$ cat src/rtl/fsm_if.sv
// Status-lamp / relay controller pin bundle: qualified fault in, lamp and relay drive out.
interface fsm_if;
  logic true_fault;
  logic light;
  logic relay_driver;

  modport master (output true_fault, input light, input relay_driver);
  modport slave  (input true_fault, output light, output relay_driver);
endinterface

$ cat src/rtl/fsm.sv
// Health-indicator controller: lamp test, healthy, blinking fault, timed hold before recovery.
// Define FSM_LATCH_FAULT_EN to latch a fault until reset instead of recovering through HOLD.
//
// state     | meaning
// LAMP_TEST | lamp on, relay tripped, after reset release
// HEALTHY   | lamp on, relay energised
// FAULT     | lamp blinking, relay tripped
// HOLD      | lamp off, relay tripped, waiting for fault-free cycles
module fsm #(
  parameter int LAMP_TEST_CYCLES = 2,
  parameter int HOLD_CYCLES      = 4,
  parameter int BLINK_HALF       = 2
) (
  input  logic  clk,
  input  logic  reset,
  fsm_if.slave  io
);

  localparam int MAX_P = (LAMP_TEST_CYCLES > HOLD_CYCLES) ?
                         ((LAMP_TEST_CYCLES > BLINK_HALF) ? LAMP_TEST_CYCLES : BLINK_HALF) :
                         ((HOLD_CYCLES > BLINK_HALF) ? HOLD_CYCLES : BLINK_HALF);
  localparam int CW = $clog2(MAX_P) + 1;

  localparam logic [CW-1:0] LT_END    = CW'(LAMP_TEST_CYCLES - 1);
  localparam logic [CW-1:0] HOLD_END  = CW'(HOLD_CYCLES - 1);
  localparam logic [CW-1:0] BLINK_END = CW'(BLINK_HALF - 1);

  localparam logic [1:0] LAMP_TEST = 2'd0;
  localparam logic [1:0] HEALTHY   = 2'd1;
  localparam logic [1:0] FAULT     = 2'd2;
  localparam logic [1:0] HOLD      = 2'd3;

`ifdef FSM_LATCH_FAULT_EN
  localparam bit LATCH_FAULT = 1'b1;
`else
  localparam bit LATCH_FAULT = 1'b0;
`endif

  logic          flt_m, flt_s;
  logic [1:0]    state, state_nx;
  logic [CW-1:0] cnt, cnt_nx;
  logic          blink, blink_nx;
  logic          light_dec, relay_dec;

  always_ff @(posedge clk or negedge reset) begin
    if (!reset) begin
      flt_m <= 1'b0;
      flt_s <= 1'b0;
    end else begin
      flt_m <= io.true_fault;
      flt_s <= flt_m;
    end
  end

  always_comb begin
    state_nx = state;
    cnt_nx   = cnt;
    blink_nx = blink;
    case (state)
      LAMP_TEST: begin
        if (cnt == LT_END) begin
          state_nx = flt_s ? FAULT : HEALTHY;
          cnt_nx   = '0;
          blink_nx = 1'b0;
        end else begin
          cnt_nx = cnt + CW'(1);
        end
      end
      HEALTHY: begin
        if (flt_s) begin
          state_nx = FAULT;
          cnt_nx   = '0;
          blink_nx = 1'b0;
        end
      end
      FAULT: begin
        if (!flt_s && !LATCH_FAULT) begin
          state_nx = HOLD;
          cnt_nx   = '0;
        end else if (cnt == BLINK_END) begin
          cnt_nx   = '0;
          blink_nx = ~blink;
        end else begin
          cnt_nx = cnt + CW'(1);
        end
      end
      HOLD: begin
        // a returning fault wins even on the expiry cycle
        if (flt_s) begin
          state_nx = FAULT;
          cnt_nx   = '0;
          blink_nx = 1'b0;
        end else if (cnt == HOLD_END) begin
          state_nx = HEALTHY;
          cnt_nx   = '0;
        end else begin
          cnt_nx = cnt + CW'(1);
        end
      end
      default: begin
        state_nx = LAMP_TEST;
        cnt_nx   = '0;
        blink_nx = 1'b0;
      end
    endcase
  end

  always_ff @(posedge clk or negedge reset) begin
    if (!reset) begin
      state <= LAMP_TEST;
      cnt   <= '0;
      blink <= 1'b0;
    end else begin
      state <= state_nx;
      cnt   <= cnt_nx;
      blink <= blink_nx;
    end
  end

  always_comb begin
    light_dec = 1'b0;
    relay_dec = 1'b0;
    case (state)
      LAMP_TEST: light_dec = 1'b1;
      HEALTHY: begin
        light_dec = 1'b1;
        relay_dec = 1'b1;
      end
      FAULT:   light_dec = blink;
      default: light_dec = 1'b0;
    endcase
  end

  // both pads are forced dark/tripped for as long as reset is held
  assign io.light        = reset & light_dec;
  assign io.relay_driver = reset & relay_dec;

endmodule

$ cat src/flat_wrapper.sv
// flat-port wrapper written by rule: the top's interface ports become plain ports
module fsm_flat 
#(
  parameter int LAMP_TEST_CYCLES = 2,
  parameter int HOLD_CYCLES      = 4,
  parameter int BLINK_HALF       = 2
)
  (clk, reset, io_true_fault, io_light, io_relay_driver);
  fsm_if io_i ();
  input  logic clk;
  input  logic reset;
  input wire logic [$bits(io_i.true_fault)-1:0] io_true_fault;
  output wire logic [$bits(io_i.light)-1:0] io_light;
  output wire logic [$bits(io_i.relay_driver)-1:0] io_relay_driver;
  assign io_i.true_fault = io_true_fault;
  assign io_light = io_i.light;
  assign io_relay_driver = io_i.relay_driver;
  fsm #(.LAMP_TEST_CYCLES(LAMP_TEST_CYCLES), .HOLD_CYCLES(HOLD_CYCLES), .BLINK_HALF(BLINK_HALF)) u_core (.clk(clk), .reset(reset), .io(io_i));
endmodule
$ cat config.mk
export PLATFORM = ihp-sg13g2
export DESIGN_NAME = fsm_flat
export DESIGN_NICKNAME = d
export VERILOG_FILES = /design/src/rtl/fsm_if.sv /design/src/rtl/fsm.sv /design/src/flat_wrapper.sv
export SDC_FILE = /design/constraint.sdc
export NUM_CORES = 1
export LEC_CHECK = 0
export ABC_AREA = 1
export BUFFER_PORTS_ARGS = -buffer_cell sg13g2_buf_2
export CAP_MARGIN = 20
export CORE_AREA = 25 25 88 91
export CTS_CLUSTER_DIAMETER = 200
export CTS_CLUSTER_SIZE = 6
export DETAILED_ROUTE_END_ITERATION = 8
export DIE_AREA = 0 0 113 116
export PLACE_DENSITY = 0.45
export SYNTH_ARGS = -nofsm -noshare
export SYNTH_HDL_FRONTEND = slang
export SYNTH_SLANG_ARGS = --single-unit
export TNS_END_PERCENT = 1
$ cat constraint.sdc
create_clock -name clk -period 1.8 [get_ports clk]
set_input_delay 0.09 -clock clk [delete_from_list [all_inputs] [get_ports clk]]
set_output_delay 0.09 -clock clk [all_outputs]
set_load 0.02 [all_outputs]
==> run_results.csv, run 1 <==
group,metric,value,unit
floorplan,dieArea,0.0131,sq mm
clocking,numCtsBuffers,3,
clocking,cts_tree,"done",
floorplan,die_y,116,microns
placed_design,post-place-ws,1.01,ns
clocking,cts_max_level,1,
yosys,synthCells,58,
clocking,ctsResizeCount,0,
floorplan,start_util,20.1,%
worst_setup_path,path_cells,"buf_1 -> nand3_1 -> nand2_1 -> nand3_1 -> nand2_1",
floorplan,tap_cells,0,
timing,period_needed,0.808,ns
route,wl_per_cell,17.9,microns
timing,setup_slack,0.992,ns
timing,hold_viol,0,
power_and_ir_drop,p_leak,197,nW
yosys,avgSynthCellArea,13.9,sq um
finish,nets,71,
global_routing,grt_usage,1.43,%
worst_setup_path,crit_path_start_kind,"flop",
global_routing,grt_overflow,0,
worst_setup_path,cp.required,1.84,ns
route,vias_per_cell,5.45,
timing,fmax,1240,MHz
finish,mostFrequentLayoutCells,"nand2_1, dfrbpq_1, buf_2",
worst_setup_path,crit_arrival,0.84,ns
placed_design,port_buffers,4,
floorplan,boundaryPins,5,
clocking,cts_root_buf,"buf_2",
power_and_ir_drop,comb_power_share,20.1,%
outcome,status,"finished, final reports clean",
yosys,synthTopCellsByArea,"dfrbpq_1, nand2_1, nand3_1",
worst_setup_path,crit_start,"u_core.state[1]$_DFFE_PN0P_",
worst_setup_path,cpLargestDelayFamily,"simple AND/OR/NAND/NOR gates",
worst_setup_path,reg2reg_from,"u_core.state[1]$_DFFE_PN0P_",
worst_setup_path,critPathKind,"flop to flop",
clocking,post-cts-setup-buffers,0,
power_and_ir_drop,swShare,24.2,%
finish,final_util,21.5,%
yosys,ys_ff_latch,8,
timing,grt_setup_unrepaired,"no",
min_path,min_path_type,"input port to flop",
clocking,clk_pin_slew_worst_paths,0.05,ns
power_and_ir_drop,power-per-cell-area,548,mW/mm^2
placed_design,place.gp.congestion,0.468,
timing,fin_crit_sh,44.9,%
timing,fin_worst_skew,0.00226,ns
route,via_count,360,
power_and_ir_drop,seq_power_share,65.1,%
finish,final_common_cell,"nand2_1",
worst_setup_path,critPathMaxFanout,8,
floorplan,num_rows,17,
finish,fin_cells,66,
worst_setup_path,slowest_stage,"dfrbpq_1",
clocking,cts.path.max_buffers,2,
job,max_cap_violations,0,
worst_setup_path,crit_path_end_kind,"flop",
worst_setup_path,cp_num_buf_inv,1,
global_routing,antenna_found_initial,0,
yosys,synth_top_cell_by_area,"dfrbpq_1",
route,first_pass_iters,4,
yosys,yosys.area.top_type_share,48.5,%
clocking,clk_latency,0.15,ns
global_routing,grt_pass1_vias,374,
clocking,clock-sinks,8,
placed_design,dp_cells,63,
power_and_ir_drop,p_int,358,uW
timing,maxSlewViolCount,0,
finish,layout-drive-gt1-share,15.2,%
yosys,synth_seq_area_share,48.5,%
timing,drv_fanout,0,
yosys,ys_types,14,
yosys,ys.warnings.count,1,
timing,tns,0,ns
global_routing,grt_first_pass_wirelength,2010,microns
finish,antenna_cells,0,
floorplan,core,0.00401,sq mm
min_path,hold_start,"io_true_fault",
timing,hold_slack,0.0203,ns
timing,setup_viol_count_final,0,
timing,tightest_slew,0.229,ns
placed_design,dpl.hpwl,954,microns
power_and_ir_drop,switching_power,114,uW
power_and_ir_drop,p_clk_share,14.8,%
yosys,synthesis.nets,61,
route,wl,1180,microns
floorplan,die_w,113,microns
power_and_ir_drop,ir_worst_vdd,1.40,mV
route,drt_first_iter_violations,29,
route,drcViolationCount,0,
global_routing,grt_max_degree,9,
clocking,cts_hold_buf,0,
route,postRouteAntennaNets,0,
yosys,synth_area,807,sq um
finish,area_growth,6.74,%
worst_setup_path,cpPeakStageDelay,0.20,ns
timing,relSlewSlack,90.9,%
-- Yosys cell counts --
cell      number
a21oi_1        3
buf_8          1
dfrbpq_1       8
inv_1          5
inv_4          2
nand2_1       23
nand2_2        1
nand3_1        4
nand3b_1       1
nor2_1         4
nor2b_1        1
nor3_1         2
o21ai_1        2
xor2_1         1
-- state kept, by name, summed over array words and instances, names as in the netlist --
name / count
u_core.flt_s: 1
u_core.state: 2
u_core.cnt: 3
u_core.flt_m: 1
u_core.blink: 1
-- power groups by stage --
stage          sequential (mW)  combinational, mW  clock, mW
2_1_floorplan            0.306             0.0823          0
3_3_place_gp             0.311             0.0978          0
3_5_place_dp             0.311             0.0955          0
4_1_cts                  0.308             0.0957     0.0731
5_1_grt                  0.312              0.111     0.0813
6_report                 0.307             0.0950     0.0700
-- metal layers --
layer   track usage [%]  vias up  wire (microns)
Metal2             2.74      154             564
Metal5                0        -               0
Metal3             2.94        2             611
Metal1                -      204               -
Metal4                0        0               5
-- final timing paths --
path	cells after the start	endpoint	slack, ns
setup / recovery	5	u_core.cnt[1]$_DFFE_PN0P_	0.99
hold / removal	1	u_core.flt_m$_DFF_PN0_	0.02
setup reg to reg	5	u_core.cnt[1]$_DFFE_PN0P_	0.99
hold reg to reg	0	u_core.flt_s$_DFF_PN0_	0.20
max in group asynchronous	2	u_core.blink$_DFFE_PN0P_	1.41
min in group asynchronous	2	u_core.cnt[2]$_DFFE_PN0P_	0.36
-- cells by family (layout without fill, tap and decap cells) --
| family | after synthesis | after routing | share of synthesized area, % |
|---|---|---|---|
| xor+xnor | 1 | 1 | 1.80 |
| flops | 8 | 8 | 48.5 |
| buf+inv | 8 | 16 | 8.99 |
| simple gates | 36 | 36 | 35.1 |
| compound gates | 5 | 5 | 5.62 |
-- cell type report --
| class | count | area [sq um] |
|---|---|---|
| clock buffer | 3 | 27.2 |
| sequential | 8 | 392 |
| timing repair buffer | 6 | 50.8 |
| fill | 294 | 3150 |
| multi-input combinational | 42 | 343 |
| inverter | 7 | 49.0 |
-- through the flow --
stage | instance area [sq um] | total power, mW
floorplan | 807 | 0.388
global placement | 835 | 0.409
detailed placement | 835 | 0.407
CTS | 862 | 0.477
global route | 862 | 0.504
finish | 862 | 0.472
-- worst reg2reg max path: cells and delay by family, from the launching register on --
kind                   cells  stage delay [ns]
DFF                        1             0.20
buffers and inverters      1             0.15
and+or+nand+nor            4             0.35
No activity file was read; power rests on OpenSTA's default activity.
==> run 2: changes to the inputs <==
clock period = 0.8 ns   (was 1.8 ns; I/O delays follow)
==> run_results.csv, run 2 (synthesis results as in run 1) <==
group,metric,value,unit
outcome,status,"finished, final reports clean",
timing,tightest_slew,0.124,ns
finish,regMostFlops,"u_core.cnt",
finish,final_util,22.3,%
floorplan,core,0.00401,sq mm
timing,tns,0,ns
timing,fin_worst_skew,0.00275,ns
timing,fin_crit_sh,90.1,%
timing,maxSlewViolCount,0,
finish,final_common_cell,"nand2_1",
worst_setup_path,cp.required,0.83,ns
timing,hold_viol,0,
finish,mostFrequentLayoutCells,"nand2_1, buf_2, dfrbpq_1",
timing,relSlewSlack,95.1,%
clocking,numCtsBuffers,3,
min_path,min_path_type,"input port to asynchronous set/reset pin",
global_routing,antenna_found_initial,0,
floorplan,num_rows,17,
clocking,cts_tree,"done",
finish,reg_top3,"u_core.cnt (3), u_core.state (2)",
placed_design,dpl.hpwl,911,microns
worst_setup_path,critPathKind,"flop to flop",
worst_setup_path,path_cells,"inv_4 -> nor2_1 -> nor2b_1 -> nand2_1 -> nand3_1",
route,wl_per_cell,16.5,microns
global_routing,grt_usage,1.35,%
finish,fin_cells,68,
floorplan,die_y,116,microns
timing,grt_setup_unrepaired,"no",
clocking,clock-sinks,8,
route,via_count,364,
finish,area_growth,10.8,%
placed_design,post-place-ws,0.0961,ns
power_and_ir_drop,power-per-cell-area,1190,mW/mm^2
power_and_ir_drop,p_leak,197,nW
global_routing,grt_max_degree,9,
power_and_ir_drop,power.total,1.07,mW
placed_design,place.gp.congestion,0.471,
placed_design,port_buffers,4,
worst_setup_path,crit_path_start_kind,"flop",
timing,drv_fanout,0,
finish,fillCellCount,289,
timing,hold_slack,0.103,ns
finish,nets,73,
finish,stdcell_area,894,sq um
worst_setup_path,crit_arrival,0.76,ns
route,postRouteAntennaNets,0,
route,drt_first_iter_violations,27,
floorplan,start_util,20.1,%
route,first_pass_iters,4,
floorplan,boundaryPins,5,
floorplan,die_w,113,microns
placed_design,dp_cells,64,
clocking,post-cts-setup-buffers,0,
timing,setup_viol_count_final,0,
floorplan,tap_cells,0,
job,max_cap_violations,0,
placed_design,placed_area,842,sq um
route,vias_per_cell,5.35,
worst_setup_path,crit_path_end_kind,"flop",
finish,layout-drive-gt1-share,17.6,%
route,wl,1120,microns
clocking,cts_max_level,1,
clocking,cts_root_buf,"buf_2",
clocking,clk_pin_slew_worst_paths,0.05,ns
global_routing,grt_first_pass_wirelength,1820,microns
worst_setup_path,cpPeakStageDelay,0.25,ns
worst_setup_path,critPathMaxFanout,6,
global_routing,grt_pass1_vias,365,
clocking,clk_latency,0.15,ns
power_and_ir_drop,ir_worst_vdd,7.56,mV
floorplan,dieArea,0.0131,sq mm
timing,setup_slack,0.0790,ns
route,drcViolationCount,0,
finish,antenna_cells,0,
worst_setup_path,slowest_stage,"dfrbpq_1",
timing,period_needed,0.721,ns
timing,fmax,1390,MHz
clocking,cts.path.max_buffers,2,
global_routing,grt_overflow,0,
finish,largest_register_ffs,3,
## run 2: cell count changes in the layout (fill, tap and decap cells not counted)
cell,delta
buf_1,+1
nor3_2,+1
nor3_1,-1
dfrbpq_2,+1
dfrbpq_1,-1
dlygate4sd3_1,+1
## run 2: area by class of cell
type / instances / area [sq um] / share of cell area (%)
Clock buffer: 3 / 27.2 / 3.04
Inverter: 7 / 49.0 / 5.48
Timing Repair Buffer: 8 / 74.4 / 8.32
Multi-Input combinational cell: 42 / 350 / 39.1
Sequential cell: 8 / 394 / 44.0
## run 2: where the power goes
part / total [mW] / switching (mW) / internal, mW
Combinational: 0.214 / 0.118 / 0.0964
Sequential: 0.701 / 0.0565 / 0.644
Clock: 0.154 / 0.0799 / 0.0739
Total: 1.07 / 0.254 / 0.815
## run 2: path summary, 6_finish.rpt
path / startpoint / to / slack [ns] / cells past startpoint
min reg2reg: u_core.flt_m$_DFF_PN0_ / u_core.flt_s$_DFF_PN0_ / 0.20 / 0
max in group asynchronous: reset / u_core.cnt[2]$_DFFE_PN0P_ / 0.52 / 2
max reg2reg: u_core.state[0]$_DFFE_PN0P_ / u_core.state[1]$_DFFE_PN0P_ / 0.08 / 5
min: reset / u_core.state[1]$_DFFE_PN0P_ / 0.10 / 1
min in group clk: u_core.flt_m$_DFF_PN0_ / u_core.flt_s$_DFF_PN0_ / 0.20 / 0
max: u_core.state[0]$_DFFE_PN0P_ / u_core.state[1]$_DFFE_PN0P_ / 0.08 / 5
## run 2: critical path, delay by kind of cell (launching register included)
family                 cells  cell delay, ns
buffers and inverters      1            0.06
flip-flops                 1            0.25
AND/OR/NAND/NOR            4            0.29
## run 2: repair_timing
action / CTS / global route
hold endpoints to repair: 1 / 0
setup endpoints to repair: 0 / 2
resized for setup: 0 / 2
hold buffers: 1 / 0
## run 2: layer usage
metal   wire, microns  vias to the layer above  GRT usage (%)
Metal1              -                      208              -
Metal2            522                      148           2.88
Metal3            562                        8           2.52
Metal4             36                        0              0
Metal5              0                        -              0
==> run 3: changes to the inputs <==
ABC_AREA = default   (was 1)
PLACE_DENSITY = 0.46   (was 0.45)
==> run_results.csv, run 3 <==
group,metric,value,unit
outcome,status,"finished, final reports clean",
timing,tightest_slew,0.164,ns
finish,final_util,23.9,%
placed_design,dp_cells,62,
placed_design,dpl.hpwl,1100,microns
worst_setup_path,crit_path_end_kind,"flop",
worst_setup_path,cpPeakStageDelay,0.21,ns
yosys,ys_types,23,
floorplan,core,0.00401,sq mm
finish,regMostFlops,"u_core.cnt",
yosys,synthCells,52,
job,max_cap_violations,0,
route,first_pass_iters,3,
global_routing,grt_max_degree,9,
timing,hold_viol,0,
route,vias_per_cell,5.86,
finish,nets,71,
clocking,clk_latency,0.15,ns
worst_setup_path,cpLargestDelayFamily,"simple AND/OR/NAND/NOR gates",
clocking,clk_pin_slew_worst_paths,0.05,ns
yosys,synth_seq_area_share,47.3,%
finish,stdcell_area,960,sq um
route,routed-wl-metal3,608,microns
clocking,cts.path.max_buffers,2,
yosys,synth_area,829,sq um
route,postRouteAntennaNets,0,
timing,grt_setup_unrepaired,"yes",
floorplan,tap_cells,0,
min_path,min_path_type,"input port to asynchronous set/reset pin",
yosys,avgSynthCellArea,15.9,sq um
worst_setup_path,path_cells,"nand2b_2 -> o21ai_1 -> and3_1",
clocking,post-cts-setup-buffers,0,
power_and_ir_drop,ir_worst_vdd,6.49,mV
global_routing,grt_first_pass_wirelength,2180,microns
finish,reg_top3,"u_core.cnt (3), u_core.state (2)",
clocking,numCtsBuffers,3,
clocking,cts_max_level,1,
route,drcViolationCount,0,
timing,drv_fanout,0,
floorplan,die_w,113,microns
worst_setup_path,slowest_stage,"dfrbpq_2",
yosys,ys.flop_type,"dfrbpq_1",
yosys,ys_ff_latch,8,
global_routing,grt_overflow,0,
timing,tns,0,ns
yosys,synthesis.nets,55,
worst_setup_path,crit_arrival,0.79,ns
worst_setup_path,crit_path_start_kind,"flop",
route,drt_first_iter_violations,29,
placed_design,port_buffers,4,
timing,fin_crit_sh,93.5,%
floorplan,start_util,20.7,%
placed_design,place.gp.congestion,0.491,
timing,period_needed,0.748,ns
global_routing,antenna_found_initial,0,
yosys,yosys.area.top_type_share,47.3,%
timing,setup_viol_count_final,0,
clocking,cts_root_buf,"buf_2",
route,via_count,387,
route,wl_metal2,746,microns
timing,relSlewSlack,93.5,%
global_routing,grt_pass1_vias,358,
clocking,clock-sinks,8,
clocking,cts_tree,"done",
yosys,yosys-top-cells-count,"dfrbpq_1, o21ai_1, nor2b_1, inv_1, nand2b_1",
finish,mostFrequentLayoutCells,"o21ai_1, buf_2, buf_1",
timing,fmax,1340,MHz
route,wl,1400,microns
yosys,synthTopCellsByArea,"dfrbpq_1, o21ai_1, nor2b_1",
worst_setup_path,critPathMaxFanout,5,
route,wl_per_cell,21.3,microns
floorplan,boundaryPins,5,
timing,fin_worst_skew,0.00132,ns
worst_setup_path,critPathKind,"flop to flop",
yosys,ys.warnings.count,1,
finish,layout-drive-gt1-share,24.2,%
floorplan,num_rows,17,
floorplan,die_y,116,microns
floorplan,dieArea,0.0131,sq mm
worst_setup_path,cp.required,0.84,ns
finish,antenna_cells,0,
finish,area_growth,15.8,%
worst_setup_path,cp_num_buf_inv,0,
placed_design,placed_area,902,sq um
route,wl_metal4,49,microns
finish,largest_register_ffs,3,
placed_design,post-place-ws,0.0411,ns
power_and_ir_drop,p_leak,194,nW
power_and_ir_drop,power-per-cell-area,1380,mW/mm^2
timing,setup_slack,0.0523,ns
yosys,synth.most_common_cell,"dfrbpq_1",
yosys,synth_top_cell_by_area,"dfrbpq_1",
timing,maxSlewViolCount,0,
finish,fin_cells,66,
global_routing,grt_usage,1.58,%
==> run 3: changes by cell type after synthesis, sizes merged, moves of 2 or more <==
cell	change
nand2b	+4
or2	+3
a221oi	+2
o21ai	+5
inv	-3
nand3	-3
nor2	-2
nor2b	+4
nand2	-20
==> run 3: layout make-up <==
class | instances | area, sq um
clock buffer | 3 | 27.2
sequential | 8 | 399
multi-input combinational | 38 | 383
fill | 284 | 3050
inverter | 4 | 23.6
timing repair buffer | 13 | 127
==> run 3: cells by family (layout without fill, tap and decap cells) <==
logic type             Yosys count  in the layout  synth area share (%)
flip-flops                       8              8                  47.3
buffers and inverters            6             20                  7.22
AND/OR/NAND/NOR                 25             25                  28.4
AO/OA/AOI/OAI                   12             12                  14.9
multiplexers                     1              1                  2.19
==> run 3: final timing paths <==
| kind | startpoint | endpoint | slack, ns | cells past startpoint |
|---|---|---|---|---|
| setup / recovery | u_core.cnt[2]$_DFFE_PN0P_ | u_core.state[1]$_DFFE_PN0P_ | 0.05 | 3 |
| min in group clk | u_core.flt_m$_DFF_PN0_ | u_core.flt_s$_DFF_PN0_ | 0.20 | 0 |
| max in group asynchronous | reset | u_core.flt_m$_DFF_PN0_ | 0.50 | 2 |
| hold reg to reg | u_core.flt_m$_DFF_PN0_ | u_core.flt_s$_DFF_PN0_ | 0.20 | 0 |
| hold / removal | reset | u_core.cnt[2]$_DFFE_PN0P_ | 0.11 | 1 |
| setup reg to reg | u_core.cnt[2]$_DFFE_PN0P_ | u_core.state[1]$_DFFE_PN0P_ | 0.05 | 3 |
==> run 3: through the flow <==
stage                     total power, mW  hold slack, ns
final                                1.33           0.106
after global routing                 1.40           0.104
after CTS                            1.31           0.104
after detailed placement             1.15           0.132
after global placement               1.15           0.131
after floorplan                      1.02          0.0722
==> run 3: timing repair <==
item / 4_1_cts / 5_1_grt
hold buffers: 1 / 0
endpoints found under the setup margin: 0 / 7
resized for setup: 0 / 6
endpoints found under the hold margin: 1 / 0
==> run 3: power breakdown <==
group / switching (mW) / total (mW) / internal, mW
registers: 0.108 / 0.794 / 0.686
clock network: 0.0849 / 0.159 / 0.0741
logic: 0.158 / 0.373 / 0.215
total: 0.351 / 1.33 / 0.975
==> run 3: layer usage <==
metal	up-vias	global-route usage (%)	part of all wire, %
Metal4	0	0	3.5
Metal3	14	2.55	43
Metal1	214	-	-
Metal5	-	0	0
Metal2	159	3.90	53
